## src/rtl/turbine_frame_packer.sv

```systemverilog
// Turbine frame packer: per-channel FWFT FIFOs feeding a fixed-length
// 16-bit framed stream (header, seq/info, one word per channel, mask, checksum).

module turbine_chan_fifo #(
  parameter int DEPTH = 4
) (
  input  logic        clk,
  input  logic        rst,
  input  logic        wr_en,
  input  logic [15:0] din,
  input  logic        pop,
  output logic [15:0] dout,
  output logic        not_empty,
  output logic        ovf
);
  localparam int PW = $clog2(DEPTH);
  localparam int CW = PW + 1;

  logic [15:0]   mem [DEPTH];
  logic [PW-1:0] rd_ptr, wr_ptr;
  logic [CW-1:0] cnt;
  logic          full, do_wr;

  // A pop frees a slot in the same cycle, so a full FIFO still accepts a write then.
  assign full      = (cnt == CW'(DEPTH));
  assign do_wr     = wr_en & (~full | pop);
  assign ovf       = wr_en & full & ~pop;
  assign dout      = mem[rd_ptr];
  assign not_empty = (cnt != '0);

  // Pointers and occupancy count.
  always_ff @(posedge clk or posedge rst) begin
    if (rst) begin
      rd_ptr <= '0;
      wr_ptr <= '0;
      cnt    <= '0;
    end else begin
      if (do_wr) wr_ptr <= wr_ptr + 1'b1;
      if (pop)   rd_ptr <= rd_ptr + 1'b1;
      cnt <= cnt + CW'(do_wr) - CW'(pop);
    end
  end

  // Storage; contents are only ever read behind a nonzero count.
  always_ff @(posedge clk) begin
    if (do_wr) mem[wr_ptr] <= din;
  end
endmodule

module turbine_frame_packer #(
  parameter int          TURBINE_NUM = 10,
  parameter int          FIFO_DEPTH  = 4,
  parameter logic [15:0] FRAME_HEAD  = 16'hEB90
) (
  input  logic                      sys_clk_i,
  input  logic                      rst_i,
  input  logic [TURBINE_NUM-1:0]    wr_en_i,
  input  logic [TURBINE_NUM*16-1:0] wr_din_i,
  input  logic                      frame_req_pluse_i,
  input  logic                      ovf_clr_i,
  input  logic                      m_tready_i,
  output logic                      m_tvalid_o,
  output logic [15:0]               m_tdata_o,
  output logic                      m_tlast_o,
  output logic [TURBINE_NUM-1:0]    ovf_flag_o,
  output logic                      busy_o
);
  localparam int IW = (TURBINE_NUM > 1) ? $clog2(TURBINE_NUM) : 1;

  typedef enum logic [2:0] {S_IDLE, S_HEAD, S_INFO, S_DATA, S_MASK, S_CSUM} state_t;

  state_t state, state_nxt;

  logic [TURBINE_NUM-1:0][15:0] fifo_dout;
  logic [TURBINE_NUM-1:0]       fifo_nz, fifo_ovf, fifo_pop;
  logic [TURBINE_NUM-1:0]       mask;
  logic [IW-1:0]                ch_idx;
  logic [7:0]                   seq;
  logic [15:0]                  csum, data_sel;
  logic                         hs, last_ch, req_acc;

  for (genvar k = 0; k < TURBINE_NUM; k++) begin : g_ch
    turbine_chan_fifo #(.DEPTH(FIFO_DEPTH)) u_fifo (
      .clk       (sys_clk_i),
      .rst       (rst_i),
      .wr_en     (wr_en_i[k]),
      .din       (wr_din_i[16*k +: 16]),
      .pop       (fifo_pop[k]),
      .dout      (fifo_dout[k]),
      .not_empty (fifo_nz[k]),
      .ovf       (fifo_ovf[k])
    );
  end

  assign m_tvalid_o = (state != S_IDLE);
  assign busy_o     = (state != S_IDLE);
  assign m_tlast_o  = (state == S_CSUM);
  assign hs         = m_tvalid_o & m_tready_i;
  assign last_ch    = (ch_idx == IW'(TURBINE_NUM - 1));
  assign req_acc    = (state == S_IDLE) & frame_req_pluse_i;

  // Current channel's slot word and its pop strobe (masked-out slots send zero, no pop).
  always_comb begin
    data_sel = '0;
    fifo_pop = '0;
    for (int k = 0; k < TURBINE_NUM; k++) begin
      if (ch_idx == IW'(k)) begin
        data_sel    = mask[k] ? fifo_dout[k] : 16'h0000;
        fifo_pop[k] = mask[k] & hs & (state == S_DATA);
      end
    end
  end

  // State register.
  always_ff @(posedge sys_clk_i or posedge rst_i) begin
    if (rst_i) state <= S_IDLE;
    else       state <= state_nxt;
  end

  // Next state and output word; all words derive from registers so they hold under stall.
  always_comb begin
    state_nxt = state;
    m_tdata_o = 16'h0000;
    case (state)
      S_IDLE: if (frame_req_pluse_i) state_nxt = S_HEAD;
      S_HEAD: begin
        m_tdata_o = FRAME_HEAD;
        if (hs) state_nxt = S_INFO;
      end
      S_INFO: begin
        m_tdata_o = {seq, 8'(TURBINE_NUM)};
        if (hs) state_nxt = S_DATA;
      end
      S_DATA: begin
        m_tdata_o = data_sel;
        if (hs && last_ch) state_nxt = S_MASK;
      end
      S_MASK: begin
        m_tdata_o = 16'(mask);
        if (hs) state_nxt = S_CSUM;
      end
      S_CSUM: begin
        m_tdata_o = csum;
        if (hs) state_nxt = S_IDLE;
      end
      default: state_nxt = S_IDLE;
    endcase
  end

  // Frame datapath: mask snapshot, channel index, checksum, sequence, sticky overflow.
  always_ff @(posedge sys_clk_i or posedge rst_i) begin
    if (rst_i) begin
      mask       <= '0;
      ch_idx     <= '0;
      csum       <= '0;
      seq        <= '0;
      ovf_flag_o <= '0;
    end else begin
      ovf_flag_o <= (ovf_flag_o & ~{TURBINE_NUM{ovf_clr_i}}) | fifo_ovf;
      if (req_acc) begin
        mask   <= fifo_nz;
        ch_idx <= '0;
        csum   <= '0;
      end else if (hs) begin
        csum <= csum + m_tdata_o;
        if (state == S_DATA) ch_idx <= ch_idx + 1'b1;
        if (state == S_CSUM) seq    <= seq + 8'd1;
      end
    end
  end
endmodule

```

## config.mk

```make
export PLATFORM = asap7
export DESIGN_NAME = turbine_frame_packer
export DESIGN_NICKNAME = d
export VERILOG_FILES = /design/src/rtl/turbine_frame_packer.sv
export SDC_FILE = /design/constraint.sdc
export NUM_CORES = 1
export LEC_CHECK = 0
export BUFFER_PORTS_ARGS = -buffer_cell BUFx2_ASAP7_75t_R
export CORE_MARGIN = 2
export CORE_UTILIZATION = 62
export CORNER = WC
export CTS_BUF_LIST = BUFx16f_ASAP7_75t_R
export CTS_CLUSTER_DIAMETER = 20
export DETAILED_ROUTE_END_ITERATION = 10
export HOLD_SLACK_MARGIN = 12.0
export PLACE_DENSITY = 0.88
export SLEW_MARGIN = 5
export SYNTH_ARGS = -nofsm -noshare
export SYNTH_HDL_FRONTEND = slang
export SYNTH_SLANG_ARGS = --single-unit
```

## constraint.sdc

```tcl
# times in ps, capacitances in fF
create_clock -name sys_clk_i -period 981 [get_ports sys_clk_i]
set_clock_uncertainty 15 [all_clocks]
set_input_delay 196.2 -clock sys_clk_i [delete_from_list [all_inputs] [get_ports sys_clk_i]]
set_output_delay 196.2 -clock sys_clk_i [all_outputs]
set_load 5 [all_outputs]
```

# Word level (Yosys, flattened, before mapping)
# Memories as Yosys holds them, arrays and structs flattened.
# Index checks and enable logic that the tools add are counted.
# word_totals
ramBits	640
regBits	121
mem_count	10
# memory_table
memory	depth	word_bits	read_ports	rd_ports_with_merged_regs	write_ports	line_no	text
g_ch[0].u_fifo.mem	4	16	1	0	1	19	logic [15:0] mem [DEPTH];
g_ch[1].u_fifo.mem	4	16	1	0	1	19	
g_ch[2].u_fifo.mem	4	16	1	0	1	19	
g_ch[3].u_fifo.mem	4	16	1	0	1	19	
g_ch[4].u_fifo.mem	4	16	1	0	1	19	
g_ch[5].u_fifo.mem	4	16	1	0	1	19	
4 more memories	n/a	n/a	n/a	n/a	n/a	n/a	
# op_classes
add_sub_neg	43
n_reduce_logical	19
n_eq_ne	30
bitwise_logic	86
muxes	63
# op_table
cell	count
$mux W16	22
$pmux W16 S5	1
$and A1 B1 Y1	52
$add A2 B1 Y2 const B	20
$eq A3 B3 Y1 const B	12
$reduce_bool A3 Y1	11
$add A3 B1 Y3	10
$mux W1	30
$sub A3 B1 Y3	10
$not A1 Y1	21
$mux W3	6
$pmux W3 S6	1
$add A16 B16 Y16	1
$eq A4 B3 Y1 const B	4
$mux W4	3
$and A10 B10 Y10	1
$ne A2 B2 Y1 const B	5
$not A10 Y10	1
$or A1 B1 Y1	10
$or A10 B10 Y10	1
$add A8 B1 Y8 const B	1
$eq A4 B2 Y1 const B	2
$eq A4 B4 Y1 const B	2
$eq A3 B2 Y1 const B	2
11 further kinds	12

# Logic depth before layout (Yosys ltp)
# Gate-level depths: netlist of run 1.
# An unclocked memory read counts as a cell.
# depth
ltp_word	16
ltp_mapped	19

# Cells and area by module
# A second synthesis of run 1 with hierarchy kept.
# unflattened
cells_unflattened	4434
area_unflattened_um2	586.583
# modules_own_cells
module	area_each_um2	n_inst	seq_area_each_um2	cells_each
turbine_chan_fifo (g_ch[0].u_fifo ...)	50.943	8	21.316	382
turbine_chan_fifo (g_ch[1].u_fifo ...)	50.957	2	21.316	382
turbine_frame_packer	77.128	1	19.333	614

# Least setup slack after synthesis of run 1
# Ideal clock, no wire load.
# synth_timing
path_type	reg2reg
from	register g_ch[6].u_fifo.rd_ptr[1]
to	register csum[12]
t_required_ps	933.0
arrival_ps	896.8
setup_time_ps	33.0
n_path_buf	2
path_stages_with_launch	18
setup_slack_ps	36.2
path_cell_list	DFFASRHQNx1 > INVx1 > BUFx2 > OA211x2 > AO21x1 > AO222x2 > OR4x1 > AND2x2 > FAx1 > INVx1 > OA31x2 > OA33x2 > AO32x1 > AO21x2 > AO21x1 > XOR2x2 > AO32x1 > BUFx3
# synth_between
elab_chain_cells	10
# synth_rtl
item	line_no	text
start, declared	20	logic [PW-1:0] rd_ptr, wr_ptr;
start signal, assigned	39	if (pop) rd_ptr <= rd_ptr + 1'b1;
$mem_v2 Z4 W16	n/a	
$mux W16	108	data_sel = mask[k] ? fifo_dout[k] : 16'h0000;
$mux W16 (4 in series)	107	if (ch_idx == IW'(k)) begin
$pmux W16 S5	124	case (state)
via m_tdata_o[1]	63	output logic [15:0] m_tdata_o,
$add A16 B16 Y16	165	csum <= csum + m_tdata_o;
$mux W16	164	end else if (hs) begin
$mux W16	160	if (req_acc) begin
end signal, assigned	165	
end, declared	79	logic [15:0] csum, data_sel;
# The timed path passes the listed nets, and every way through them passes these cells. The select of a mux whose other input is x is not followed.
# A chain may end at the register's enable or synchronous reset.

# Worst setup path in the final report of run 1
# layout_timing
from	register ch_idx[0]
to	output port m_tdata_o[13]
# layout_between
elab_chain_cells	12
# layout_rtl
item	line_no	text
start, declared	77	logic [IW-1:0] ch_idx;
start signal, assigned	166	if (state == S_DATA) ch_idx <= ch_idx + 1'b1;
$logic_not A4 Y1	107	
$mux W16 (9 in series)	107	
$mux W16 *	107	
$pmux W16 S5 *	124	
end, declared	63	
# Every way passes the cells marked *; elsewhere a longest branch is shown, timed or not.

==> results.yml, run 1 <==
drt:
  routed_wl_um: 12200
  drtAntennaViolNets: 0
  vias: 37220
  drt-vias-per-instance: 7.957
  drc: 0
  firstDrtPassIters: 5
  drt_iter0_drc: 1142
  wl_per_cell_um: 2.609
grt:
  grt_pass1_vias: 32540
  grt_util_all_layers_pct: 12.37
  grt_pass1_wl_um: 18150
  grt_overflow_total: 0
  grt_max_degree: 58
synth:
  synthCells: 4150
  synth.top_cells.by_count: "NAND2x1 (680), DFFHQNx1 (640), OA21x2 (480), INVx1 (409), AO21x1 (386)"
  synthDistinctLibCells: 46
  yosys-top-cells-area: "DFFHQNx1 (34%), NAND2x1 (11%), OA21x2 (9.0%), DFFASRHQNx1 (8.4%), OA211x2 (6.6%)"
  synth_top_area_share_pct: 34.27
  yosysMostFrequentCell: "NAND2x1"
  yosysWarnings: 1
  yosys_register_bits: 761
  synth-async-reset-ratio_pct: 15.90
  ys_seq_area_share_pct: 42.69
  syn_area_um2: 544.6
  yosysTopAreaCell: "DFFHQNx1"
  ys.flop_type: "DFFHQNx1"
  avgSynthCellArea_um2: 0.1312
critical_path:
  r2r-start: "g_ch[3].u_fifo.rd_ptr[0]"
  ff2ff_path_depth: 15
  critical_path.max_fanout: 11
  reg2reg_slack_ps: 42
  critical_path_class: "reg -> out"
  worstPathRequired_ps: 770
  arrival_ps: 761
  reg2reg_to: "csum[12]"
  start_kind: "flop"
  cp-end-kind: "primary output"
  endpoint: "m_tdata_o[13]"
  worstSetupStartpoint: "ch_idx[0]"
layout:
  finish.utilization_pct: 66.31
  syn_to_final_growth_pct: 5.847
  drive_gt1_share_pct: 31.47
  fin_nets: 4557
  antenna_cells: 0
floorplanning:
  rows: 109
  start_util_pct: 62.64
  die_y_um: 33.64
  io_pins: 204
  die-area_um2: 1131
  fp.coreArea_um2: 869.3
  fp.dieW_um: 33.64
cts:
  cts_tree: "built"
  hold_buffers: 0
  clockBufferDepth: 3
  clockRootBuffer: "BUFx16f"
  htree_levels: 2
  clock_latency_ps: 115
  cts.sinks: 761
  clk_pin_slew_ps: 22
  cts_inserted_buffers: 42
timing:
  finalSetupViolations: 0
  rsz0062_at_grt: "yes"
  min_period_over_period_pct: 99.11
  setup_tns_ps: 0
  drv_slew: 0
  worstMarginPinSlew_ps: 248.8
  holdWs_ps: 68.04
  hold_viol_final: 0
  clock.fmax_mhz: 1029
  layout_min_cycle_time_ps: 972.2
  max_slew_margin_pct: 22.25
place:
  portBuffers: 203
  dp_hpwl_um: 8871
  finalWeightedCongestion: 0.6484
outcome:
  status: "finished, final reports clean"
run:
  cap_violations: 0
power_and_ir_drop:
  p_per_area_nw_per_um2: 7078
  leakage_nw: 6356
  ir_worst_vdd_v: 0.002547
worst_hold_path:
  hold_start: "ovf_flag_o[6]"
  hold_path_class: "reg -> reg"
  hold_path_depth: 1
what timing repair did:
item,in CTS,in global routing
endpoints found under the hold margin,0,0
setup buffers,10,8
gates cloned,2,2
setup endpoints to repair,7,2
gates resized for setup,24,14
per-layer routing:
metal	vias to the layer above	share of wire (%)	track usage (%)	wire length, um
M1	14100	-	-	-
M2	20010	33	28.25	4020
M3	2770	47	24.11	5703
M4	326	16	4.769	1917
M5	12	4.5	3.538	545
M6	0	0.12	0	15
M7	-	0	0	0
placed cells by master (no fill, tap or decap), types with 8 or more instances in the layout:
cell,Yosys,final
AND5x1,8,8
OR3x1,60,60
AO32x1,12,12
OR4x1,43,43
OA211x2,310,310
BUFx3,45,20
BUFx2,184,284
DFFASRHQNx1,121,121
DFFHQNx1,640,640
INVx2,5,11
XOR2x2,12,12
AND2x2,43,43
INVx1,409,424
XNOR2x2,93,93
AO21x1,386,386
AND3x1,40,40
AND4x1,30,30
OA21x2,480,480
BUFx16f,0,45
OAI21x1,47,47
NOR2x1,337,337
OR2x2,31,31
FAx1,11,11
NAND2x1,680,680
OA31x2,10,10
OAI22x1,17,17
TIEHIx1,1,121
AOI21x1,14,14
cell families (layout without fill, tap and decap cells):
logic type | Yosys count | count (layout) | synth area share, %
AO/OA/AOI/OAI | 1304 | 1304 | 25.11
XOR/XNOR | 108 | 108 | 3.189
adder cells (fa/ha/maj) | 14 | 14 | 0.4846
buffers and inverters | 679 | 813 | 7.531
flip-flops | 761 | 761 | 42.69
other | 1 | 121 | 0.008032
AND/OR/NAND/NOR | 1283 | 1283 | 20.98
power by group:
part           switching (mW)  internal [mW]  total [mW]
registers               0.295           1.37        1.67
logic                   0.895           1.01        1.91
clock network           0.251          0.254       0.505
how the worst min path moves through the flow:
| stage | slack [ps] | endpoint |
|---|---|---|
| after global routing | 72 | ovf_flag_o[6] |
| after CTS | 69 | ovf_flag_o[6] |
| after global placement | 68 | ovf_flag_o[0] |
| after floorplan | 64 | ovf_flag_o[0] |
| after detailed placement | 69 | ovf_flag_o[6] |
| final | 68 | ovf_flag_o[6] |
worst max-delay path, cell delays in order, from the launching register on:
cell and delay [ps]:
DFFASRHQNx1 101, BUFx2 56, AND5x1 50, BUFx6f 41, BUFx2 53, OA21x2 40, OR4x1 71, OR3x1 62
AOI21x1 45, BUFx2 52, INVx2 19, BUFx2 46
flip-flops by register name, indices dropped and copies added (netlist names):
name,count
csum,16
g_ch.u_fifo.cnt,30
g_ch.u_fifo.mem,640
ovf_flag_o,10
ch_idx,4
g_ch.u_fifo.wr_ptr,20
state,3
g_ch.u_fifo.rd_ptr,20
mask,10
seq,8
final cells by class:
class	instances	area, um^2
Fill cell	4166	292.9
Multi-Input combinational cell	2709	271.0
Sequential cell	761	232.5
Tie cell	121	5.293
Tap cell	273	7.961
Clock inverter	32	1.983
Timing Repair Buffer	322	25.00
Clock buffer	45	14.43
Inverter	414	18.23
through the flow:
stage          power (mW)  cell area, um^2  instances  worst slack (ps)
2_1_floorplan       3.355            549.8       4270             36.19
3_3_place_gp        3.523            557.5       4578             58.55
3_5_place_dp        3.554            557.5       4578             46.89
4_1_cts             4.050            575.3       4667            0.2753
5_1_grt             4.194            576.4       4677            -1.083
6_report            4.080            576.4       4677             8.764
No activity file was read; power rests on OpenSTA's default activity.
==> inputs of run 2 (changes only) <==
==> constraint.sdc (replaced) <==
# times in ps, capacitances in fF
create_clock -name sys_clk_i -period 910 [get_ports sys_clk_i]
set_clock_uncertainty 15 [all_clocks]
set_input_delay 182 -clock sys_clk_i [delete_from_list [all_inputs] [get_ports sys_clk_i]]
set_output_delay 182 -clock sys_clk_i [all_outputs]
set_load 5 [all_outputs]
==> run 2 against run 1 <==
The run now ends with negative setup slack unresolved. Sequential cell count did not move. Combinational power grew 9%. Clock power up 8.5%. Sequential power is 8% higher. First-iteration DRC count fell by 1.1%. Sequential share of layout area shrank 0.39 points. Register-to-register slack lost 41 ps. Non-clock buffer count rose by 35. Worst setup slack got worse by 12 ps. Critical path type unchanged.
==> results.yml, run 2 (synthesis results as in run 1) <==
outcome:
  status: "complete, but fails checks"
  violations: "negative setup slack"
drt:
  routed_wl_um: 12290
  wl_per_cell_um: 2.608
  drt-vias-per-instance: 7.937
  drc: 0
  firstDrtPassIters: 4
  drtAntennaViolNets: 0
  drt_iter0_drc: 1129
  vias: 37410
timing:
  min_period_over_period_pct: 100.4
  rsz0062_at_grt: "yes"
  hold_viol_final: 0
  setup_tns_ps: -3.760
  clock.fmax_mhz: 1095
  max_slew_margin_pct: 21.63
  drv_slew: 0
  layout_min_cycle_time_ps: 913.2
  setup_ws_ps: -3.245
  worstMarginPinSlew_ps: 250.8
  holdWs_ps: 68.42
  finalSetupViolations: 2
critical_path:
  r2r-start: "ch_idx[2]"
  endpoint: "m_tdata_o[15]"
  worstSetupStartpoint: "ch_idx[1]"
  critical_path_class: "reg -> out"
  arrival_ps: 716
  worstPathRequired_ps: 713
  reg2reg_slack_ps: 1
  critical_path.max_fanout: 18
  ff2ff_path_depth: 17
  cp-end-kind: "primary output"
  start_kind: "flop"
  reg2reg_to: "csum[12]"
layout:
  fin_nets: 4592
  syn_to_final_growth_pct: 6.875
  finish.utilization_pct: 66.95
  layout_commonest_cell: "NAND2x1"
  mostFrequentLayoutCells: "NAND2x1 (680), DFFHQNx1 (640), OA21x2 (480)"
  regMostFlops: "g_ch.u_fifo.mem"
  reg.largest.list: "g_ch.u_fifo.mem (640), g_ch.u_fifo.cnt (30)"
  final_area_um2: 582.0
  largest_reg_flops: 640
  antenna_cells: 0
  drive_gt1_share_pct: 32.61
place:
  dp_hpwl_um: 8921
  placed_cell_area_um2: 559.3
  portBuffers: 203
  finalWeightedCongestion: 0.6428
grt:
  grt_pass1_vias: 32500
  grt_util_all_layers_pct: 12.47
  grt_overflow_total: 0
  grt_max_degree: 81
  grt_pass1_wl_um: 18270
power_and_ir_drop:
  ir_worst_vdd_v: 0.003543
  pwr-share-seq_pct: 40.6
  power.total_mw: 4.426
  p_per_area_nw_per_um2: 7606
  leakage_nw: 6518
  power_switching_mw: 1.566
  power.internal_mw: 2.854
  pwr-share-comb_pct: 47.1
  sw_frac_of_total_pct: 35.37
  clock_power_share_pct: 12.4
floorplanning:
  rows: 109
  die_y_um: 33.64
  start_util_pct: 62.64
  die-area_um2: 1131
  fp.coreArea_um2: 869.3
  fp.dieW_um: 33.64
  io_pins: 204
cts:
  cts.sinks: 761
  clockRootBuffer: "BUFx16f"
  cts_inserted_buffers: 42
  clockBufferDepth: 3
  cts_tree: "built"
  htree_levels: 2
  clock_latency_ps: 117
  clk_pin_slew_ps: 24
worst_hold_path:
  hold_path_class: "reg -> reg"
run:
  cap_violations: 0
[run 2: changes by cell type in the layout (fill, tap and decap cells not counted), sizes merged]
cell     change
BUF         +34
CKINVDC      +3
INV          -1
[run 2: final cells by class]
type	instances	area (um^2)
clock inverters	34	2.974
inverters	414	18.36
repair buffers	357	29.36
multi-input cells	2709	271.5
tie cells	121	5.293
clock buffers	44	14.11
flip-flops and latches	761	232.5
well taps	273	7.961
fillers	4152	287.3
[run 2: worst min-delay path by stage]
stage / depth (start not counted) / to / slack [ps] / startpoint
global placement: 1 / ovf_flag_o[2] / 67 / ovf_flag_o[2]
CTS: 1 / ovf_flag_o[2] / 68 / ovf_flag_o[2]
finish: 1 / ovf_flag_o[3] / 68 / ovf_flag_o[3]
global route: 1 / ovf_flag_o[6] / 72 / ovf_flag_o[6]
floorplan: 1 / ovf_flag_o[0] / 64 / ovf_flag_o[0]
detailed placement: 1 / ovf_flag_o[2] / 68 / ovf_flag_o[2]
[run 2: stage by stage]
| stage | cells | setup slack [ps] |
|---|---|---|
| 6_report | 4713 | -3.245 |
| 3_3_place_gp | 4598 | 19.81 |
| 4_1_cts | 4703 | -8.153 |
| 3_5_place_dp | 4598 | 11.37 |
| 5_1_grt | 4713 | -17.53 |
| 2_1_floorplan | 4270 | -5.594 |
[run 2: worst max-delay path: stages (launching register included)]
cell,delay [ps]
DFFASRHQNx1,111
BUFx3,43
AND5x1,44
BUFx6f,43
OA21x2,36
OR4x1,54
OR5x1,76
OR4x1,58
AO22x1,41
AO22x2,51
BUFx6f,36
[run 2: routing by layer]
metal / share of wire, % / GRT usage [%] / vias to the layer above / wire (um)
M7: 0 / 0 / - / 0
M4: 15 / 4.655 / 316 / 1819
M2: 33 / 28.37 / 20170 / 4098
M5: 4.7 / 3.755 / 12 / 580
M6: 0.19 / 0 / 0 / 23
M3: 47 / 24.38 / 2737 / 5769
M1: - / - / 14170 / -
[run 2: power groups by stage]
stage / combinational [mW] / sequential (mW) / clock, mW
after floorplan: 1.84 / 1.78 / 0
after global placement: 1.99 / 1.82 / 0
after detailed placement: 2.02 / 1.82 / 0
after CTS: 2.05 / 1.79 / 0.546
after global routing: 2.16 / 1.82 / 0.570
final: 2.08 / 1.80 / 0.548
[run 2: repair_timing]
action                     CTS  global route
resized for setup           62            28
setup buffers               25            10
setup endpoints to repair   14             9
pin swaps                    1             8
hold buffers                 0             0
gates cloned                 3             0
